**src/rtl/regfile_write_arbiter.sv**
```systemverilog
// Two-source writeback arbiter for the register file's single write port.
// Each source feeds a private 2-entry FIFO; round-robin drains them into a registered write stage.
module regfile_write_arbiter #(
  parameter int DEPTH = 2
) (
  input  logic        clock,
  input  logic        ctrl_reset,
  input  logic        wb0_valid,
  input  logic [4:0]  wb0_reg,
  input  logic [31:0] wb0_data,
  output logic        wb0_ready,
  input  logic        wb1_valid,
  input  logic [4:0]  wb1_reg,
  input  logic [31:0] wb1_data,
  output logic        wb1_ready,
  output logic        ctrl_writeEn,
  output logic [4:0]  ctrl_writeReg,
  output logic [31:0] data_writeReg,
  output logic [31:0] busy
);
  localparam int PW = (DEPTH > 1) ? $clog2(DEPTH) : 1;

  logic [1:0]       wb_valid;
  logic [1:0]       wb_ready;
  logic [1:0]       push;
  logic [1:0]       head_valid;
  logic [1:0]       grant;
  logic [1:0][4:0]  wb_reg;
  logic [1:0][4:0]  head_reg;
  logic [1:0][31:0] wb_data;
  logic [1:0][31:0] head_data;
  logic             gnt_port;

  logic [4:0]       fifo_reg_q  [2][DEPTH];
  logic [31:0]      fifo_data_q [2][DEPTH];
  logic [DEPTH-1:0] vld_q       [2];
  logic [PW-1:0]    rd_ptr_q    [2];
  logic [PW-1:0]    wr_ptr_q    [2];
  logic             last_q;
  logic             en_q;
  logic [4:0]       wreg_q;
  logic [31:0]      wdata_q;

  assign wb_valid = {wb1_valid, wb0_valid};
  assign wb_reg   = {wb1_reg, wb0_reg};
  assign wb_data  = {wb1_data, wb0_data};
  assign wb0_ready = wb_ready[0];
  assign wb1_ready = wb_ready[1];

  genvar gi;
  generate
    for (gi = 0; gi < 2; gi++) begin : g_port
      // Ready depends on occupancy only, so a full FIFO stays closed even while it pops.
      assign wb_ready[gi]   = ~&vld_q[gi];
      assign push[gi]       = wb_valid[gi] & wb_ready[gi];
      assign head_valid[gi] = vld_q[gi][rd_ptr_q[gi]];
      assign head_reg[gi]   = fifo_reg_q[gi][rd_ptr_q[gi]];
      assign head_data[gi]  = fifo_data_q[gi][rd_ptr_q[gi]];
    end
  endgenerate

  // Same-register collision goes to port 1 (program-order older) so port 0's value lands last.
  always_comb begin
    grant = 2'b00;
    if (&head_valid) begin
      if (head_reg[0] == head_reg[1]) grant = 2'b10;
      else                            grant = last_q ? 2'b01 : 2'b10;
    end else begin
      grant = head_valid;
    end
  end
  assign gnt_port = grant[1];

  always_ff @(posedge clock) begin
    for (int p = 0; p < 2; p++) begin
      if (push[p]) begin
        fifo_reg_q[p][wr_ptr_q[p]]  <= wb_reg[p];
        fifo_data_q[p][wr_ptr_q[p]] <= wb_data[p];
      end
    end
    if (ctrl_reset) begin
      for (int p = 0; p < 2; p++) begin
        vld_q[p]    <= '0;
        rd_ptr_q[p] <= '0;
        wr_ptr_q[p] <= '0;
      end
      last_q  <= 1'b1;
      en_q    <= 1'b0;
      wreg_q  <= '0;
      wdata_q <= '0;
    end else begin
      for (int p = 0; p < 2; p++) begin
        if (push[p]) begin
          vld_q[p][wr_ptr_q[p]] <= 1'b1;
          wr_ptr_q[p]           <= wr_ptr_q[p] + PW'(1);
        end
        if (grant[p]) begin
          vld_q[p][rd_ptr_q[p]] <= 1'b0;
          rd_ptr_q[p]           <= rd_ptr_q[p] + PW'(1);
        end
      end
      en_q <= |grant;
      if (|grant) begin
        last_q  <= gnt_port;
        wreg_q  <= head_reg[gnt_port];
        wdata_q <= head_data[gnt_port];
      end
    end
  end

  always_comb begin
    busy = '0;
    for (int p = 0; p < 2; p++) begin
      for (int i = 0; i < DEPTH; i++) begin
        if (vld_q[p][i]) busy[fifo_reg_q[p][i]] = 1'b1;
      end
    end
    if (en_q) busy[wreg_q] = 1'b1;
  end

  assign ctrl_writeEn  = en_q;
  assign ctrl_writeReg = wreg_q;
  assign data_writeReg = wdata_q;
endmodule
```
**config.mk**
```make
export PLATFORM = asap7
export DESIGN_NAME = regfile_write_arbiter
export DESIGN_NICKNAME = d
export VERILOG_FILES = /design/src/rtl/regfile_write_arbiter.sv
export SDC_FILE = /design/constraint.sdc
export NUM_CORES = 1
export LEC_CHECK = 0
export ABC_AREA = 1
export BUFFER_PORTS_ARGS = -buffer_cell BUFx3_ASAP7_75t_R
export CAP_MARGIN = 5
export CORE_AREA = 1 1 17.6 17.8
export CORNER = WC
export CTS_BUF_LIST = BUFx8_ASAP7_75t_R BUFx16f_ASAP7_75t_R
export DETAILED_ROUTE_END_ITERATION = 6
export DIE_AREA = 0 0 18.6 18.8
export GPL_ROUTABILITY_DRIVEN = 0
export PLACE_DENSITY = 0.86
export SETUP_SLACK_MARGIN = 50.0
export SLEW_MARGIN = 40
export SYNTH_ARGS = -nofsm -noshare
export SYNTH_HDL_FRONTEND = slang
export SYNTH_SLANG_ARGS = --single-unit
```
**constraint.sdc**
```tcl
# times in ps, capacitances in fF
create_clock -name clock -period 580 [get_ports clock]
set_clock_uncertainty 5 [all_clocks]
set_input_delay 174 -clock clock [delete_from_list [all_inputs] [get_ports clock]]
set_output_delay 174 -clock clock [all_outputs]
set_load 10 [all_outputs]
```
==> flow_metrics.env, run 1 <==
export IMPL_grt_max_degree=47
export IMPL_hpwl_um=2454
export IMPL_drt_pass1_iter_count=4
export IMPL_core_sq_um=272.2
export IMPL_finalSetupViolations=32
export IMPL_required_ps=401
export IMPL_cp_max_fo=8
export IMPL_h_tree_depth=4
export IMPL_synth_distinct_cells=27
export IMPL_worst_pin_slew_ps=173.8
export IMPL_yosysTopAreaCell="DFFHQNx1"
export IMPL_cp_slowest_cell="DFFHQNx1"
export IMPL_cp_cell_sequence="INVx3 > OR3x1 > BUFx6f > NOR2x1 > AO221x1 > OR3x2 > BUFx6f"
export IMPL_clk_pin_slew_ps=24
export IMPL_final_common_cell="AO21x1"
export IMPL_syn_nets=1305
export IMPL_worstSetupEndpointType="output port"
export IMPL_wirelength_um=3527
export IMPL_port_buffers=149
export IMPL_max_freq_mhz=1541
export IMPL_drt_iter0_markers=323
export IMPL_total_power_mw=1.563
export IMPL_period_needed_ps=648.9
export IMPL_final_cell_mix="AO21x1, DFFHQNx1, NOR2x1"
export IMPL_multiInputGateArea_sq_um=82.04
export IMPL_vdd_drop_max_mv=4.006
export IMPL_worst_slack_ps=-68.92
export IMPL_fin_nets=1513
export IMPL_netlist_area_sq_um=148.1
export IMPL_grt_pass1_vias=10547
export IMPL_cts_root_buf="BUFx8"
export IMPL_vias=11525
export IMPL_max_clock_path_buffers=2
export IMPL_netlist_instances=1227
export IMPL_syn_to_final_growth_pct=24.99
export IMPL_slew_viol_final=0
export IMPL_relSlewSlack=0.4569
export IMPL_cts_hold_buf=0
export IMPL_grt_pass1_wl_um=5245
export IMPL_layout_cells_non_filler=1569
export IMPL_hold_class="in -> reg"
export IMPL_period_share=1.119
export IMPL_dp_cells=1465
export IMPL_start_util=0.5443
export IMPL_crit_top_cell="BUFx6f"
export IMPL_cellPowerDensity_mw_per_mm2=8442
export IMPL_yosys_warnings=1
export IMPL_cp_slowest_stage_delay_ps=102
export IMPL_avgSynthCellArea_sq_um=0.1207
export IMPL_io_pins=150
export IMPL_grt_setup_unrepaired="true"
export IMPL_die_h_um=18.80
export IMPL_clock_sinks=195
export IMPL_cap_viol_max_count=0
export IMPL_worstSetupStartpointType="flip-flop"
export IMPL_clock_latency_ps=116
export IMPL_synth_seq_cells=195
export IMPL_final_seq_area_sq_um=56.93
export IMPL_die_w_um=18.60
export IMPL_drc=0
export IMPL_cts_tree="built"
export IMPL_failed_checks="setup timing"
export IMPL_holdWs_ps=83.62
export IMPL_total_leakage_power_nw=2467
export IMPL_synth_top_cell_area_share=0.3839
export IMPL_critPathArrivalTime_ps=470
export IMPL_fillerInstances=1229
export IMPL_path_class="reg -> out"
export IMPL_fp_row_count=61
export IMPL_drive_gt1_frac=0.3352
export IMPL_track_usage=0.1163
export IMPL_synth_top_cells_by_area="DFFHQNx1, AO21x1, NOR2x1, AND3x1, NAND2x1"
export IMPL_vias_per_cell=7.345
export IMPL_postRouteAntennaNets=0
export IMPL_diodes=0
export IMPL_grt_overflow=0
export IMPL_status="complete, but fails checks"
export IMPL_wire_per_inst_um=2.248
export IMPL_synth_seq_area_share=0.3839
export IMPL_cts_buffers=17
export IMPL_hold_viol_final=0
export IMPL_dieArea_sq_um=349.7
==> what timing repair did <==
item	CTS	global route
setup buffers	46	19
pin swaps	12	16
endpoints found under the setup margin	67	73
cloned	2	4
resized for setup	142	88
==> power breakdown <==
group	total, mW	switching, mW	internal, mW
Sequential	0.514	0.0632	0.450
Combinational	0.721	0.428	0.291
Clock	0.328	0.147	0.180
==> Yosys cell counts, drive strengths merged <==
library cell / instances
INV: 135
AOI21: 55
AO22: 16
OAI21: 46
AND3: 95
AOI22: 1
NOR2: 192
AO21: 201
NAND2: 77
AND2: 19
BUF: 71
OR3: 35
OR2: 5
DFFHQN: 195
OA21: 40
AO221: 37
XOR2: 2
NAND3: 3
AOI221: 2
==> worst max-delay path: cells and delay by family (launching register included) <==
kind | cells | cell delay [ps]
AO/OA/AOI/OAI | 1 | 51
buffers and inverters | 3 | 92
flip-flops | 1 | 102
AND/OR/NAND/NOR | 3 | 104
==> flip-flops by register name (all words and copies together) (netlist names) <==
name,cells
ctrl_writeEn,1
ctrl_writeReg,5
data_writeReg,32
fifo_data_q,128
fifo_reg_q,20
last_q,1
rd_ptr_q,2
vld_q,4
wr_ptr_q,2
==> layout make-up <==
cell class	count	area share
timing repair inverter	4	0.004016
sequential	195	0.3075
clock inverter	13	0.01740
timing repair buffer	256	0.1413
tap	122	0.01922
clock buffer	18	0.03040
multi-input combinational	826	0.4431
inverter	135	0.03701
==> kinds of logic after synthesis <==
group / synth area share
and+or+nand+nor: 0.2543
AOI/OAI and AO/OA: 0.2801
buffers and inverters: 0.07954
DFF: 0.3839
xor gates and xnor gates: 0.002166
==> metrics by stage <==
stage          area (sq um)  setup slack, ps    util  setup TNS [ps]
2_1_floorplan         148.8            40.74       -               0
3_3_place_gp          162.9            18.00  0.5985               0
3_5_place_dp          163.2            16.61  0.5998               0
4_1_cts               179.4           -64.00  0.6593           -1664
5_1_grt               185.1           -79.86  0.6803           -2094
6_report              185.1           -68.92  0.6803           -1711
==> per-layer routing <==
metal / GRT usage / wire [um] / vias to the layer above
M1: - / - / 4525
M2: 0.2480 / 1144 / 6103
M3: 0.2558 / 1857 / 785
M4: 0.03082 / 394 / 112
M5: 0.02934 / 131 / 0
M6: 0 / 0 / 0
M7: 0 / 0 / -
==> final timing paths <==
| kind | from | endpoint | slack, ps | depth (start not counted) |
|---|---|---|---|---|
| worst min register to register | fifo_data_q[0][123] | fifo_data_q[0][123] | 92 | 2 |
| worst max-delay path | ctrl_writeReg[1] | busy[24] | -69 | 7 |
| worst min-delay path | wb1_data[19] | fifo_data_q[0][83] | 84 | 2 |
| worst max register to register | rd_ptr_q[0][1] | data_writeReg[6] | 44 | 11 |
Note: power is estimated with default switching activity, not from simulation.
==> inputs of run 2 (changes only) <==
- CAP_MARGIN: 5 -> 20
- GPL_ROUTABILITY_DRIVEN: 0 -> unset
- clock period: 580 -> 710 ps (I/O delays scaled with it)
==> run 2 against run 1 <==
The flow now finishes without violations. Global-route usage increased by 0.11 points. Sequential power shrank 18%. Count of clock-buffer cells in the layout stayed put. Register-to-register slack better by 24 ps. Routed wire length down 0.99%. Sequential share of layout area up 0.57 points. First-iteration DRC count is 9.6% lower. Clock power down 19%.
==> flow_metrics.env, run 2 (same netlist as run 1, synthesis figures left out) <==
export IMPL_status="complete, no violations"
export IMPL_max_clock_path_buffers=2
export IMPL_critPathArrivalTime_ps=466
export IMPL_diodes=0
export IMPL_vias=11639
export IMPL_layout_cells_non_filler=1566
export IMPL_clock_sinks=195
export IMPL_cp_slowest_cell="DFFHQNx1"
export IMPL_core_sq_um=272.2
export IMPL_fillerInstances=1202
export IMPL_worstSetupStartpointType="flip-flop"
export IMPL_syn_to_final_growth_pct=22.77
export IMPL_dieArea_sq_um=349.7
export IMPL_r2r_start="rd_ptr_q[0][0]"
export IMPL_clk_pin_slew_ps=24
export IMPL_grt_pass1_vias=10654
export IMPL_fin_nets=1509
export IMPL_grt_setup_unrepaired="true"
export IMPL_clock_latency_ps=116
export IMPL_cts_buffers=17
export IMPL_tns_ps=0
export IMPL_cts_tree="built"
export IMPL_die_w_um=18.60
export IMPL_fp_row_count=61
export IMPL_h_tree_depth=4
export IMPL_final_cell_mix="AO21x1, DFFHQNx1, NOR2x1"
export IMPL_cts_root_buf="BUFx8"
export IMPL_drt_iter0_markers=292
export IMPL_cp_max_fo=6
export IMPL_finalSetupViolations=0
export IMPL_period_share=0.9637
export IMPL_total_power_mw=1.241
export IMPL_grt_max_degree=54
export IMPL_cellPowerDensity_mw_per_mm2=6825
export IMPL_largest_reg_flops=128
export IMPL_period_needed_ps=684.2
export IMPL_cap_viol_max_count=0
export IMPL_grt_pass1_wl_um=5272
export IMPL_startpoint="fifo_reg_q[0][11]"
export IMPL_crit_top_cell="AO221x1"
export IMPL_worst_pin_slew_ps=179.0
export IMPL_cp_slowest_stage_delay_ps=83
export IMPL_hold_class="reg -> reg"
export IMPL_hpwl_um=2442
export IMPL_io_pins=150
export IMPL_post_route_util=0.6682
export IMPL_postRouteAntennaNets=0
export IMPL_cp_cell_sequence="BUFx3 > INVx2 > AND3x4 > INVx4 > NOR2x1 > AO221x1 > AO221x1 > BUFx6f"
export IMPL_die_h_um=18.80
export IMPL_vdd_drop_max_mv=3.572
export IMPL_port_buffers=149
export IMPL_start_util=0.5443
export IMPL_drc=0
export IMPL_required_ps=492
export IMPL_vias_per_cell=7.432
export IMPL_final_common_cell="AO21x1"
export IMPL_relSlewSlack=0.4407
export IMPL_wire_per_inst_um=2.230
export IMPL_drive_gt1_frac=0.2999
export IMPL_path_class="reg -> out"
export IMPL_drt_pass1_iter_count=4
export IMPL_total_leakage_power_nw=2344
export IMPL_dp_cells=1455
export IMPL_track_usage=0.1174
export IMPL_max_freq_mhz=1462
export IMPL_hold_viol_final=0
export IMPL_slew_viol_final=0
export IMPL_hold_start="fifo_data_q[0][110]"
export IMPL_finalWeightedCongestion=0.5755
export IMPL_wirelength_um=3492
export IMPL_worstSetupEndpointType="output port"
export IMPL_grt_overflow=0
-- run 2: changes by cell type in the layout (fill, tap and decap cells not counted), sizes merged --
cell     previous run  this run
CKINVDC             8        10
INV               144       139
-- run 2: worst paths after layout --
kind | end | slack, ps | cells past startpoint
setup reg to reg | data_writeReg[19] | 68 | 10
hold / removal | fifo_data_q[0][110] | 91 | 2
hold reg to reg | fifo_data_q[0][110] | 91 | 2
setup / recovery | busy[15] | 26 | 8
-- run 2: what timing repair did --
item | 4_1_cts | 5_1_grt
gates resized for setup | 120 | 33
pin swaps | 13 | 20
setup endpoints to repair | 32 | 33
setup buffers | 54 | 23
hold buffers | 0 | 0
-- run 2: metrics by stage --
step | hold slack (ps) | area [sq um] | setup slack (ps)
after floorplan | 86.54 | 148.1 | 50.45
after global placement | 90.02 | 160.7 | 98.84
after detailed placement | 90.34 | 161.9 | 89.86
after CTS | 91.10 | 178.3 | 32.77
after global routing | 92.36 | 181.8 | 12.70
final | 90.87 | 181.8 | 25.77
-- run 2: area by class of cell --
type	instances	area, sq um	area share
well taps	122	3.558	0.01956
repair buffers	256	24.47	0.1345
multi-input cells	826	80.69	0.4437
clock inverters	14	3.820	0.02101
inverters	135	6.736	0.03704
flip-flops and latches	195	56.95	0.3132
clock buffers	18	5.628	0.03095
-- run 2: layer usage --
metal / GRT usage / vias up / part of all wire / wire (um)
M5: 0.03311 / 0 / 0.042 / 146
M2: 0.2360 / 6174 / 0.32 / 1102
M3: 0.2676 / 816 / 0.53 / 1868
M1: - / 4520 / - / -
M6: 0 / 0 / 0 / 0
M7: 0 / - / 0 / 0
M4: 0.03150 / 129 / 0.11 / 374
-- run 2: power breakdown --
group	total (mW)	internal (mW)	switching (mW)	leakage, nW
clock	0.267	0.147	0.120	156
sequential	0.422	0.368	0.0530	590
combinational	0.552	0.218	0.332	1600
total	1.24	0.733	0.505	2340
-- run 2: critical path, delay by kind of cell (launching register included) --
family / cells / cell delay, ps
buffers and inverters: 4 / 100
DFF: 1 / 83
AOI/OAI and AO/OA: 2 / 102
and+or+nand+nor: 2 / 62
==> inputs of run 3 (changes only) <==
- RECOVER_POWER: unset -> 100
==> run 3 against run 2 <==
Die area did not move. Total power fell by 1.2%. Via count fell by 0.43%. Routed wire length fell by 0.14%. Cell area fell by 1.5%. Combinational power fell by 3%. Final cell count did not move. Largest cell class unchanged. Largest power group unchanged. Highest routed layer unchanged.
==> flow_metrics.env, run 3 (same netlist as run 1, synthesis figures left out) <==
export IMPL_drc=0
export IMPL_dieArea_sq_um=349.7
export IMPL_cts_buffers=17
export IMPL_fin_nets=1509
export IMPL_hold_class="reg -> reg"
export IMPL_grt_pass1_vias=10654
export IMPL_status="complete, no violations"
export IMPL_clock_sinks=195
export IMPL_cts_root_buf="BUFx8"
export IMPL_slew_viol_final=0
export IMPL_r2r_end="data_writeReg[19]"
export IMPL_r2r_start="rd_ptr_q[0][0]"
export IMPL_finalWeightedCongestion=0.5755
export IMPL_drt_iter0_markers=277
export IMPL_worstSetupStartpointType="flip-flop"
export IMPL_finalSetupViolations=0
export IMPL_period_share=0.9729
export IMPL_startpoint="fifo_reg_q[0][11]"
export IMPL_syn_to_final_growth_pct=20.96
export IMPL_fillerInstances=1264
export IMPL_multiInputGateArea_sq_um=80.44
export IMPL_track_usage=0.1174
export IMPL_drive_gt1_frac=0.2936
export IMPL_reg2reg_depth=10
export IMPL_die_h_um=18.80
export IMPL_vdd_drop_max_mv=3.403
export IMPL_start_util=0.5443
export IMPL_port_buffers=149
export IMPL_cellPowerDensity_mw_per_mm2=6844
export IMPL_h_tree_depth=4
export IMPL_vias_per_cell=7.400
export IMPL_final_seq_area_sq_um=56.95
export IMPL_grt_max_degree=54
export IMPL_clock_latency_ps=116
export IMPL_post_route_util=0.6583
export IMPL_wire_per_inst_um=2.227
export IMPL_final_common_cell="AO21x1"
export IMPL_die_w_um=18.60
export IMPL_cts_tree="built"
export IMPL_final_cell_area_sq_um=179.2
export IMPL_worst_slack_ps=19.26
export IMPL_final_cell_mix="AO21x1, DFFHQNx1, NOR2x1"
export IMPL_vias=11589
export IMPL_period_needed_ps=690.7
export IMPL_place_ws_ps=89.86
export IMPL_core_sq_um=272.2
export IMPL_path_class="reg -> out"
export IMPL_io_pins=150
export IMPL_max_clock_path_buffers=2
export IMPL_fp_row_count=61
export IMPL_required_ps=492
export IMPL_layout_cells_non_filler=1566
export IMPL_drt_pass1_iter_count=4
export IMPL_hold_viol_final=0
export IMPL_total_leakage_power_nw=2214
export IMPL_holdWs_ps=91.48
export IMPL_dp_cells=1455
export IMPL_max_freq_mhz=1448
export IMPL_clk_pin_slew_ps=24
export IMPL_worst_pin_slew_ps=260.5
export IMPL_regToRegSetupSlack_ps=47
export IMPL_grt_pass1_wl_um=5272
export IMPL_postRouteAntennaNets=0
export IMPL_largest_reg_flops=128
export IMPL_tns_ps=0
export IMPL_wirelength_um=3487
export IMPL_total_power_mw=1.226
export IMPL_placed_area_sq_um=161.9
export IMPL_grt_overflow=0
export IMPL_grt_setup_unrepaired="true"
export IMPL_hpwl_um=2442
export IMPL_cp_max_fo=6
export IMPL_crit_end="busy[2]"
export IMPL_worstSetupEndpointType="output port"
export IMPL_critPathArrivalTime_ps=473
export IMPL_cap_viol_max_count=0
export IMPL_relSlewSlack=0.1859
export IMPL_diodes=0
==> run 3: changes by cell type in the layout (fill, tap and decap cells not counted), moves of 2 or more <==
| cell | delta |
|---|---|
| AND3x4 | -2 |
| BUFx6f | -22 |
| INVx2 | -6 |
| BUFx5 | -2 |
| BUFx3 | -34 |
| INVx1 | +6 |
| AND3x1 | +3 |
| BUFx2 | +59 |
==> run 3: timing repair <==
| action | in CTS | in global routing |
|---|---|---|
| pin swaps | 13 | 20 |
| gates resized for setup | 120 | 33 |
| endpoints found under the setup margin | 32 | 33 |
| hold buffers | 0 | 0 |
| endpoints found under the hold margin | 0 | 0 |
| setup buffers | 54 | 23 |
==> run 3: how the worst min path moves through the flow <==
stage | from | to | slack, ps | cells past startpoint
floorplan | vld_q[0][0] | vld_q[0][0] | 87 | 1
global placement | data_writeReg[4] | data_writeReg[4] | 90 | 2
detailed placement | fifo_data_q[0][117] | fifo_data_q[0][117] | 90 | 2
CTS | fifo_data_q[0][110] | fifo_data_q[0][110] | 91 | 2
global route | fifo_data_q[0][123] | fifo_data_q[0][123] | 92 | 2
finish | fifo_data_q[0][110] | fifo_data_q[0][110] | 91 | 2
==> run 3: final cells by class <==
type,instances,share of cell area
multi-input cells,826,0.4490
repair buffers,256,0.1235
inverters,135,0.03711
well taps,122,0.01986
clock inverters,14,0.02132
clock buffers,18,0.03141
flip-flops and latches,195,0.3179
==> run 3: layer usage <==
| metal | track usage | vias up | routed length (um) |
|---|---|---|---|
| M7 | 0 | - | 0 |
| M6 | 0 | 0 | 0 |
| M3 | 0.2676 | 800 | 1870 |
| M4 | 0.03150 | 126 | 386 |
| M1 | - | 4520 | - |
| M2 | 0.2360 | 6143 | 1085 |
| M5 | 0.03311 | 0 | 144 |
==> run 3: report_power, final <==
group / switching (mW) / leakage (nW) / total, mW / internal (mW)
clock: 0.120 / 156 / 0.267 / 0.147
combinational: 0.330 / 1470 / 0.538 / 0.206
sequential: 0.0524 / 590 / 0.421 / 0.368
total: 0.502 / 2210 / 1.23 / 0.721
==> run 3: worst max-delay path, stage by stage (launching register included) <==
cell,delay (ps)
DFFHQNx1,84
BUFx3,37
INVx2,14
AND3x1,73
AO221x1,65
AO221x1,33
BUFx3,49
